`src/rtl/hdmi_timing_gen_if.sv`:
```
// Pixel-fetch and HDMI transmitter pins of hdmi_timing_gen.
// master = timing generator side, slave = picture source / transmitter side.
interface hdmi_timing_gen_if;
  logic [11:0] x;
  logic [11:0] y;
  logic [7:0]  r;
  logic [7:0]  g;
  logic [7:0]  b;
  logic        hdmi_clk;
  logic [23:0] hdmi_d;
  logic        hdmi_de;
  logic        hdmi_hs;
  logic        hdmi_vs;
  logic        hdmi_int;

  modport master (
    output x, y, hdmi_clk, hdmi_d, hdmi_de, hdmi_hs, hdmi_vs,
    input  r, g, b, hdmi_int
  );

  modport slave (
    input  x, y, hdmi_clk, hdmi_d, hdmi_de, hdmi_hs, hdmi_vs,
    output r, g, b, hdmi_int
  );
endinterface

```
`src/rtl/hdmi_timing_gen.sv`:
```
// Video timing generator and registered RGB/DE/HS/VS output stage for an HDMI transmitter.
// Define PIXEL_DOUBLE_EN to publish halved x/y coordinates (2x2 pixel doubling).
module hdmi_timing_gen #(
  parameter int H_ACTIVE = 640,
  parameter int H_FP     = 16,
  parameter int H_SYNC   = 96,
  parameter int H_BP     = 48,
  parameter int V_ACTIVE = 480,
  parameter int V_FP     = 10,
  parameter int V_SYNC   = 2,
  parameter int V_BP     = 33,
  parameter bit HS_POL   = 1'b0,
  parameter bit VS_POL   = 1'b0
) (
  input  logic               clk,
  input  logic               resetn,
  hdmi_timing_gen_if.master  vid
);

  localparam logic [11:0] HA       = 12'(H_ACTIVE);
  localparam logic [11:0] HS_START = 12'(H_ACTIVE + H_FP);
  localparam logic [11:0] HS_END   = 12'(H_ACTIVE + H_FP + H_SYNC);
  localparam logic [11:0] H_LAST   = 12'(H_ACTIVE + H_FP + H_SYNC + H_BP - 1);
  localparam logic [11:0] VA       = 12'(V_ACTIVE);
  localparam logic [11:0] VS_START = 12'(V_ACTIVE + V_FP);
  localparam logic [11:0] VS_END   = 12'(V_ACTIVE + V_FP + V_SYNC);
  localparam logic [11:0] V_LAST   = 12'(V_ACTIVE + V_FP + V_SYNC + V_BP - 1);

  logic [11:0] h_cnt;
  logic [11:0] v_cnt;
  logic        active;
  logic        hs_on;
  logic        vs_on;
  logic        unused_int;

  assign unused_int = vid.hdmi_int;

  // v_cnt steps on the same edge that wraps h_cnt.
  always_ff @(posedge clk) begin
    if (!resetn) begin
      h_cnt <= 12'd0;
      v_cnt <= 12'd0;
    end else if (h_cnt == H_LAST) begin
      h_cnt <= 12'd0;
      if (v_cnt == V_LAST) begin
        v_cnt <= 12'd0;
      end else begin
        v_cnt <= v_cnt + 12'd1;
      end
    end else begin
      h_cnt <= h_cnt + 12'd1;
    end
  end

  assign active = (h_cnt < HA) && (v_cnt < VA);
  assign hs_on  = (h_cnt >= HS_START) && (h_cnt < HS_END);
  assign vs_on  = (v_cnt >= VS_START) && (v_cnt < VS_END);

`ifdef PIXEL_DOUBLE_EN
  assign vid.x = active ? {1'b0, h_cnt[11:1]} : 12'd0;
  assign vid.y = active ? {1'b0, v_cnt[11:1]} : 12'd0;
`else
  assign vid.x = active ? h_cnt : 12'd0;
  assign vid.y = active ? v_cnt : 12'd0;
`endif

  // RGB is captured with the sync terms of the same counter state, so all pins stay aligned.
  always_ff @(posedge clk) begin
    if (!resetn) begin
      vid.hdmi_d  <= 24'h0;
      vid.hdmi_de <= 1'b0;
      vid.hdmi_hs <= ~HS_POL;
      vid.hdmi_vs <= ~VS_POL;
    end else begin
      vid.hdmi_d  <= active ? {vid.r, vid.g, vid.b} : 24'h0;
      vid.hdmi_de <= active;
      vid.hdmi_hs <= hs_on ? HS_POL : ~HS_POL;
      vid.hdmi_vs <= vs_on ? VS_POL : ~VS_POL;
    end
  end

  // Inverted clock puts the transmitter's rising edge mid-way through each data cycle.
  assign vid.hdmi_clk = ~clk;

endmodule

```
`src/flat_wrapper.sv`:
```
// flat-port wrapper written by rule: the top's interface ports become plain ports
module hdmi_timing_gen_flat 
#(
  parameter int H_ACTIVE = 640,
  parameter int H_FP     = 16,
  parameter int H_SYNC   = 96,
  parameter int H_BP     = 48,
  parameter int V_ACTIVE = 480,
  parameter int V_FP     = 10,
  parameter int V_SYNC   = 2,
  parameter int V_BP     = 33,
  parameter bit HS_POL   = 1'b0,
  parameter bit VS_POL   = 1'b0
)
  (clk, resetn, vid_x, vid_y, vid_hdmi_clk, vid_hdmi_d, vid_hdmi_de, vid_hdmi_hs, vid_hdmi_vs, vid_r, vid_g, vid_b, vid_hdmi_int);
  hdmi_timing_gen_if vid_i ();
  input  logic clk;
  input  logic resetn;
  output wire logic [$bits(vid_i.x)-1:0] vid_x;
  output wire logic [$bits(vid_i.y)-1:0] vid_y;
  output wire logic [$bits(vid_i.hdmi_clk)-1:0] vid_hdmi_clk;
  output wire logic [$bits(vid_i.hdmi_d)-1:0] vid_hdmi_d;
  output wire logic [$bits(vid_i.hdmi_de)-1:0] vid_hdmi_de;
  output wire logic [$bits(vid_i.hdmi_hs)-1:0] vid_hdmi_hs;
  output wire logic [$bits(vid_i.hdmi_vs)-1:0] vid_hdmi_vs;
  input wire logic [$bits(vid_i.r)-1:0] vid_r;
  input wire logic [$bits(vid_i.g)-1:0] vid_g;
  input wire logic [$bits(vid_i.b)-1:0] vid_b;
  input wire logic [$bits(vid_i.hdmi_int)-1:0] vid_hdmi_int;
  assign vid_x = vid_i.x;
  assign vid_y = vid_i.y;
  assign vid_hdmi_clk = vid_i.hdmi_clk;
  assign vid_hdmi_d = vid_i.hdmi_d;
  assign vid_hdmi_de = vid_i.hdmi_de;
  assign vid_hdmi_hs = vid_i.hdmi_hs;
  assign vid_hdmi_vs = vid_i.hdmi_vs;
  assign vid_i.r = vid_r;
  assign vid_i.g = vid_g;
  assign vid_i.b = vid_b;
  assign vid_i.hdmi_int = vid_hdmi_int;
  hdmi_timing_gen #(.H_ACTIVE(H_ACTIVE), .H_FP(H_FP), .H_SYNC(H_SYNC), .H_BP(H_BP), .V_ACTIVE(V_ACTIVE), .V_FP(V_FP), .V_SYNC(V_SYNC), .V_BP(V_BP), .HS_POL(HS_POL), .VS_POL(VS_POL)) u_core (.clk(clk), .resetn(resetn), .vid(vid_i));
endmodule
```
`config.mk`:
```
export PLATFORM = asap7
export DESIGN_NAME = hdmi_timing_gen_flat
export DESIGN_NICKNAME = d
export VERILOG_FILES = /design/src/rtl/hdmi_timing_gen_if.sv /design/src/rtl/hdmi_timing_gen.sv /design/src/flat_wrapper.sv
export SDC_FILE = /design/constraint.sdc
export NUM_CORES = 1
export LEC_CHECK = 0
export BUFFER_PORTS_ARGS = -buffer_cell BUFx2_ASAP7_75t_R
export CORE_AREA = 1 1 8.7 8.9
export CORNER = WC
export CTS_BUF_LIST = BUFx16f_ASAP7_75t_R
export CTS_CLUSTER_SIZE = 10
export DETAILED_ROUTE_END_ITERATION = 16
export DIE_AREA = 0 0 9.7 9.9
export PLACE_DENSITY = 0.85
export REMOVE_ABC_BUFFERS = 1
export SLEW_MARGIN = 20
export SYNTH_ARGS = -nofsm -noshare
export SYNTH_HDL_FRONTEND = slang
export SYNTH_SLANG_ARGS = --single-unit
```
`constraint.sdc`:
```
# times in ps, capacitances in fF
create_clock -name clk -period 1060 [get_ports clk]
set_input_delay 53 -clock clk [delete_from_list [all_inputs] [get_ports clk]]
set_output_delay 53 -clock clk [all_outputs]
set_load 5 [all_outputs]
```
After elaboration in Yosys (flattened, before gate mapping). Index checks and enable logic that the tools add are counted.

Bits in registers: 51. Latch bits: 0. Memory bits (writable): 0. Bits in read-only memories: 0. Bits of input ports: 27. Output and inout port bits: 52. Word-level logic and storage cells: 28. Memories: 0.

$add $sub $neg: 2. Multipliers: 0. Divide/modulo/power cells: 0. $lt $le $gt $ge: 6. Eq/ne operators: 2. Shift operators: 0. Mux-type cells: 5. Bitwise gates (word level): 2. Reduce and logical (&&, ||, !) cells: 5.

Operators by type and width (number): 12-bit 2-to-1 mux (3); 12-bit by 1-bit adder with 12-bit output (second input constant) (2); 12-bit by 10-bit == test with 1-bit output (second input constant) (2); 12-bit by 10-bit < comparator with 1-bit output (second input constant) (2); 12-bit by 9-bit < comparator with 1-bit output (second input constant) (2); 12-bit by 10-bit greater-or-equal comparator with 1-bit output (second input constant) (1); 12-bit by 9-bit greater-or-equal comparator with 1-bit output (second input constant) (1); 1-bit logical AND (3); 1-bit 2-to-1 mux (2); 1-bit inverter (2); 2-bit AND reduction (1); 2-bit OR reduction (1).

Longest topological paths before layout. Gate-level depths: netlist (run 1).

Word-level depth: 3. Mapped depth: 8. Depth with buffers taken out: 4.

==> summary.txt, run 1 <==
=================================================================================================
Result of the run ..................................................................    completed
Pin count of the biggest net entering global routing ...............................           44
Post-synthesis share of cell area spent on and, or, nand and nor gates .............        30.4%
Cells taking the most area after synthesis ......................................... DFFHQNx1_ASAP7_75t_R (46%), AND3x1_ASAP7_75t_R (12%), INVx1_ASAP7_75t_R (4.9%), NOR2x1_ASAP7_75t_R (4.6%), OAI21x1_ASAP7_75t_R (4.3%)
Core region area ...................................................................     58.0 um2
Post-route antenna net violation count .............................................            0
Detail Route M4 WL .................................................................        42 um
Max_slew headroom ..................................................................        29.1%
Number of standard cells after synthesis ...........................................          250
YS warnings ........................................................................            1
HP Class ........................................................................... input port to register
Cell chain of the critical path .................................................... BUFx16f -> BUFx16f -> INVx1 -> BUFx2
Number of gates given a new drive strength after cts ...............................            0
Leading cell types in the layout, fill and taps excluded ........................... BUFx2_ASAP7_75t_R (72), DFFHQNx1_ASAP7_75t_R (51), AND3x1_ASAP7_75t_R (44)
Count of final max-slew check failures .............................................            0
Average wire length per cell after detail routing ..................................      1.56 um
Crit. End Element ..................................................................   output pin
TritonCTS buffer count .............................................................            5
Required arrival time at the worst endpoint ........................................      1007 ps
Post-synthesis cell area ...........................................................     32.3 um2
Share of final-layout standard cells stronger than drive strength 1 ................        34.3%
Category of cells accounting for the largest share of critical-path delay .......... buffers and inverters
Max FO, Critical Path ..............................................................           16
Filler Cell Count ..................................................................          301
Worst-Skew Late Latency ............................................................        57 ps
Antenna Cells ......................................................................            0
Total vias in the final route ......................................................        2,243
Clock slew seen by the registers of the worst setup and hold paths .................        18 ps
Final weighted congestion in routability-driven placement ..........................        0.496
Die height .........................................................................      9.90 um
Final TNS setup ....................................................................         0 ps
Global router's overall resource usage .............................................        7.19%
Most frequent standard cell in the layout excluding fill and tap cells ............. BUFx2_ASAP7_75t_R
Die ar. ............................................................................     96.0 um2
Global-route wire length before repair .............................................       907 um
Combinational family with the most area after synthesis ............................ simple AND/OR/NAND/NOR gates
Power density relative to cell area ................................................  2640 nW/um2
Leftover overflow at the end of global routing .....................................            0
Floorplan die width ................................................................      9.70 um
DRT Wirelength .....................................................................       570 um
Slew at the pin with the worst max-slew slack ......................................       227 ps
IR Drop Worst-Case VDD .............................................................       918 uV
Post-synthesis compound-gate area fraction .........................................        8.53%
Dpl hpwl ...........................................................................       424 um
Maximum clock insertion buffer count ...............................................            2
Starting utilization of the core area ..............................................        55.8%
Mean post-synth cell area ..........................................................    0.129 um2
Number of iterations in the first detailed-routing pass ............................            2
Leak Pwr ...........................................................................       524 nW
Buf+Inv Stages, Crit Path ..........................................................            4
Number of setup violations in the final report .....................................            0
DRC violations left ................................................................            0
Pwr Total ..........................................................................   0.000103 W
Share of the yosys chip area belonging to registers ................................        46.0%
Net count, final ...................................................................          335
Hold-fix buffers, CTS ..............................................................            0
Cell chosen for the clock root ..................................................... BUFx16f_ASAP7_75t_R
RSZ-0062 raised after global routing ...............................................           no
Final hold vios ....................................................................            0
Row count ..........................................................................           28
Kind of start point of the critical path ...........................................   clock port
Vias in the first global route .....................................................        2,024
Most prevalent standard cell on the critical path .................................. BUFx16f_ASAP7_75t_R
M3 WL ..............................................................................       260 um
Share of Yosys cell area claimed by the top area cell type .........................        46.0%
Total I/O pin count ................................................................           79
Final clock skew ...................................................................      4.22 ps
I/O Buffers ........................................................................           72
First DRT Iteration DRCs ...........................................................           48
CP Data Arrival Time ...............................................................       648 ps
CTS H-tree depth ...................................................................            2
TritonCTS clock tree ...............................................................        built
Number of distinct library cell variants in the gate-level netlist after synthesis .           27
Cell at the slowest stage of the critical path ..................................... BUFx2_ASAP7_75t_R
Number of max-capacitance violations reported ......................................            0
Setup Buffers After CTS ............................................................            0
Flip-flop and latch count after synthesis ..........................................           51
Avg Vias per Cell ..................................................................         6.15
Area share of xor/xnor cells in the synthesized design .............................        2.48%
Area added between synthesis and finish ............................................        20.7%
Slowest stage delay, CP ............................................................        41 ps
Wl on M2 ...........................................................................       233 um
Kind of critical path .............................................................. clock port to output pin
Share of synthesized cell area in full adder, half adder and majority cells ........           0%
Synth area leader .................................................................. DFFHQNx1_ASAP7_75t_R
=================================================================================================
-- through the flow --
stage	cells	utilization (%)	worst slack [ps]	hold WS [ps]	cell area, um2
finish	365	67.3	359	21.2	39.0
detailed placement	355	63.7	431	83.5	36.9
floorplan	227	-	441	53.5	30.0
CTS	363	66.9	361	22.3	38.8
global placement	355	63.7	431	83.2	36.9
global route	365	67.3	358	21.8	39.0
-- registers in the layout, summed over array words and instances, names as in the netlist --
name,count
u_core.vid.hdmi_d,24
u_core.vid.hdmi_vs,1
u_core.v_cnt,12
u_core.vid.hdmi_de,1
u_core.vid.hdmi_hs,1
u_core.h_cnt,12
-- where the power goes --
part	leakage [nW]	internal, W	switching, W
sequential	140	0.0000462	0.000000722
clock	40.5	0.0000274	0.0000195
combinational	344	0.00000366	0.00000519
total	524	0.0000773	0.0000254
-- synth_stat cells (all sizes together) --
library cell,n
OAI21,12
AND3,44
OA31,1
NOR3,1
AND2,5
DFFHQN,51
TIELO,1
OR3,13
NAND2,8
OA21,1
AOI21,1
INV,36
NOR2,17
OR2,4
AND4,2
OA211,6
AO21,1
BUF,27
XNOR2,1
NAND3,1
AO22,1
OR5,5
OR4,7
XOR2,4
-- kinds of logic after synthesis --
logic type             Yosys count
flip-flops                      51
other                            1
AO/OA/AOI/OAI                   23
XOR/XNOR                         5
AND/OR/NAND/NOR                107
buffers and inverters           63
-- final timing paths --
kind	from	endpoint	slack, ps	depth (start not counted)
worst min-delay path	vid_g[0]	u_core.vid.hdmi_d[8]	21	2
worst min register to register	u_core.v_cnt[4]	u_core.v_cnt[4]	90	1
worst max register to register	u_core.h_cnt[4]	u_core.v_cnt[5]	553	4
worst max-delay path	clk	vid_hdmi_clk	359	4
-- final cells by class --
type                            count  area (um2)  share of cell area [%]
Inverter                           35        1.53                    3.92
Tie cell                            5       0.219                   0.560
Clock buffer                        6        1.68                    4.30
Multi-Input combinational cell    135        13.4                    34.3
Clock inverter                      4       0.292                   0.747
Tap cell                           56        1.63                    4.18
Sequential cell                    51        14.9                    38.1
Timing Repair Buffer               73        5.44                    13.9
-- layer usage --
metal	GRT usage (%)	share of wire, %	up-vias
M7	0	0	-
M6	0	0	0
M5	3.52	6.0	0
M4	2.15	7.4	45
M3	13.2	46	149
M2	16.4	41	1130
M1	-	-	919
-- worst reg2reg max path: stages, from the launching register on --
cell and delay (ps):
DFFHQNx1_ASAP7_75t_R 110, OR5x1_ASAP7_75t_R 120, OR5x1_ASAP7_75t_R 149, XOR2x2_ASAP7_75t_R 78, AND2x2_ASAP7_75t_R 29
Note: power is estimated with default switching activity, not from simulation.
==> run 2, diff against run 1 <==
--- a/config.mk
+++ b/config.mk
@@ -6,13 +6,13 @@
 export NUM_CORES = 1
 export LEC_CHECK = 0
 export BUFFER_PORTS_ARGS = -buffer_cell BUFx2_ASAP7_75t_R
-export CORE_AREA = 1 1 8.7 8.9
+export CORE_AREA = 1 1 9 9.2
 export CORNER = WC
 export CTS_BUF_LIST = BUFx16f_ASAP7_75t_R
 export CTS_CLUSTER_SIZE = 10
 export DETAILED_ROUTE_END_ITERATION = 16
-export DIE_AREA = 0 0 9.7 9.9
-export PLACE_DENSITY = 0.85
+export DIE_AREA = 0 0 10 10.2
+export PLACE_DENSITY = 0.8
 export REMOVE_ABC_BUFFERS = 1
 export SLEW_MARGIN = 20
 export SYNTH_ARGS = -nofsm -noshare
==> constraint.sdc (replaced) <==
# times in ps, capacitances in fF
create_clock -name clk -period 730 [get_ports clk]
set_input_delay 36.5 -clock clk [delete_from_list [all_inputs] [get_ports clk]]
set_output_delay 36.5 -clock clk [all_outputs]
set_load 5 [all_outputs]
==> run 2 against run 1 <==
Register-to-register slack got worse by 320 ps. Flip-flop and latch count did not move. Final area increased by 1.8%. Sequential power is 45% higher. First-iteration DRC count grew 15%. Core utilization down 5.5 points.
==> summary.txt, run 2 (synthesized netlist as in run 1, its figures left out) <==
=====================================================================================
Result of the run ......................................................    completed
Die height .............................................................      10.2 um
Final hold slack .......................................................      4.92 ps
CTS H-tree depth .......................................................            2
Worst R2R End .......................................................... u_core.v_cnt[5]
Final weighted congestion in routability-driven placement ..............        0.493
Power density relative to cell area ....................................  3990 nW/um2
Number of setup violations in the final report .........................            0
RSZ-0062 raised after global routing ...................................           no
Hold-fix buffers, CTS ..................................................            0
Most frequent standard cell in the layout excluding fill and tap cells . BUFx2_ASAP7_75t_R
Most flop-heavy register ............................................... u_core.vid.hdmi_d
Area added between synthesis and finish ................................        23.0%
Clock slew seen by the registers of the worst setup and hold paths .....        18 ps
Pin count of the biggest net entering global routing ...................           26
Crit. End Element ......................................................   output pin
Antenna Cells ..........................................................            0
Kind of start point of the critical path ...............................     register
Max_slew headroom ......................................................        47.2%
Number of iterations in the first detailed-routing pass ................            4
Starting utilization of the core area ..................................        50.3%
Vias in the first global route .........................................        2,143
Cell chosen for the clock root ......................................... BUFx16f_ASAP7_75t_R
Setup slack on the worst flop-to-flop path .............................       232 ps
Count of final max-slew check failures .................................            0
Setup Slack @ Placement ................................................       193 ps
Min Clock Period, post-route ...........................................       603 ps
TritonCTS buffer count .................................................            5
Leading cell types in the layout, fill and taps excluded ............... BUFx2_ASAP7_75t_R (73), DFFHQNx1_ASAP7_75t_R (51), AND3x1_ASAP7_75t_R (44)
Final clock skew .......................................................      3.26 ps
Average wire length per cell after detail routing ......................      1.54 um
Fmax ...................................................................     1660 MHz
Die ar. ................................................................      102 um2
Maximum clock insertion buffer count ...................................            2
Dpl hpwl ...............................................................       423 um
Max FO, Critical Path ..................................................            8
Slew at the pin with the worst max-slew slack ..........................       169 ps
Flip-flop count of the largest register, all copies and words added ....           24
Worst Setup Slack, final ...............................................       127 ps
Kind of critical path .................................................. register to output pin
I/O Buffers ............................................................           72
Core region area .......................................................     64.3 um2
HP Class ............................................................... input port to register
Number of gates given a new drive strength after cts ...................            0
Required arrival time at the worst endpoint ............................       694 ps
Worst hold stages ......................................................            2
Total I/O pin count ....................................................           79
Net count, final .......................................................          336
Biggest regs ........................................................... u_core.vid.hdmi_d (24), u_core.h_cnt (12), u_core.v_cnt (12)
Row count ..............................................................           30
Setup Buffers After CTS ................................................            0
Floorplan die width ....................................................        10 um
IR Drop Worst-Case VDD .................................................      1690 uV
Global router's overall resource usage .................................        6.98%
DRC violations left ....................................................            0
Worst hold endpoint .................................................... u_core.vid.hdmi_d[19]
Leak Pwr ...............................................................       532 nW
Global-route wire length before repair .................................       926 um
Depth of the worst register-to-register path ...........................            4
Worst-Skew Late Latency ................................................        56 ps
Post-route antenna net violation count .................................            0
Fin crit share .........................................................        82.6%
Share of final-layout standard cells stronger than drive strength 1 ....        34.5%
Final hold vios ........................................................            0
DRT Wirelength .........................................................       569 um
Total vias in the final route ..........................................        2,214
Avg Vias per Cell ......................................................         5.98
Worst R2R Start ........................................................ u_core.h_cnt[4]
Filler Cell Count ......................................................          344
Start point of the worst hold path .....................................     vid_r[3]
TritonCTS clock tree ...................................................        built
Final TNS setup ........................................................         0 ps
CP Data Arrival Time ...................................................       566 ps
Leftover overflow at the end of global routing .........................            0
Number of max-capacitance violations reported ..........................            0
First DRT Iteration DRCs ...............................................           55
=====================================================================================
run 2: worst max-delay path by stage:
stage               startpoint        to
2_1_floorplan  u_core.v_cnt[5]  vid_x[0]
3_3_place_gp   u_core.v_cnt[5]  vid_x[7]
3_5_place_dp   u_core.v_cnt[5]  vid_x[0]
4_1_cts        u_core.v_cnt[5]  vid_x[0]
5_1_grt        u_core.v_cnt[5]  vid_x[1]
6_report       u_core.v_cnt[5]  vid_x[4]
run 2: per-layer routing:
layer / wire length (um) / track usage [%] / up-vias
M3: 258 / 13.6 / 137
M7: 0 / 0 / -
M2: 205 / 13.9 / 1112
M1: - / - / 921
M6: 0 / 0 / 0
M5: 46 / 3.68 / 0
M4: 58 / 3.00 / 44
run 2: power breakdown:
part           total (W)  leakage (nW)  internal, W  switching [W]
sequential     0.0000682           140    0.0000670     0.00000105
clock          0.0000774          47.9    0.0000474      0.0000300
combinational  0.0000132           344   0.00000528     0.00000754
total           0.000159           532     0.000120      0.0000385
run 2: through the flow:
| step | util, % | total power (W) | cell area [um2] | cells |
|---|---|---|---|---|
| floorplan | - | 0.0000808 | 30.0 | 227 |
| global placement | 57.7 | 0.0000875 | 37.1 | 360 |
| detailed placement | 58.1 | 0.0000876 | 37.4 | 362 |
| CTS | 61.8 | 0.000160 | 39.7 | 370 |
| global route | 61.8 | 0.000162 | 39.7 | 370 |
| finish | 61.8 | 0.000159 | 39.7 | 370 |
run 2: critical path, cell delays in order (launching register included):
cell and delay [ps]:
DFFHQNx1_ASAP7_75t_R 112, OR4x1_ASAP7_75t_R 98, AND4x1_ASAP7_75t_R 69, NAND2x1_ASAP7_75t_R 74, BUFx4f_ASAP7_75t_R 56, BUFx6f_ASAP7_75t_R 33, NOR2x1_ASAP7_75t_R 15, BUFx2_ASAP7_75t_R 47
run 2: final cells by class:
type                    count  area (um2)  area share [%]
well taps                  60        1.75            4.40
tie cells                   5       0.219           0.550
inverters                  35        1.53            3.85
clock buffers               7        2.00            5.03
flip-flops and latches     51        14.9            37.4
multi-input cells         135        13.4            33.6
clock inverters             3       0.496            1.25
repair buffers             74        5.51            13.9
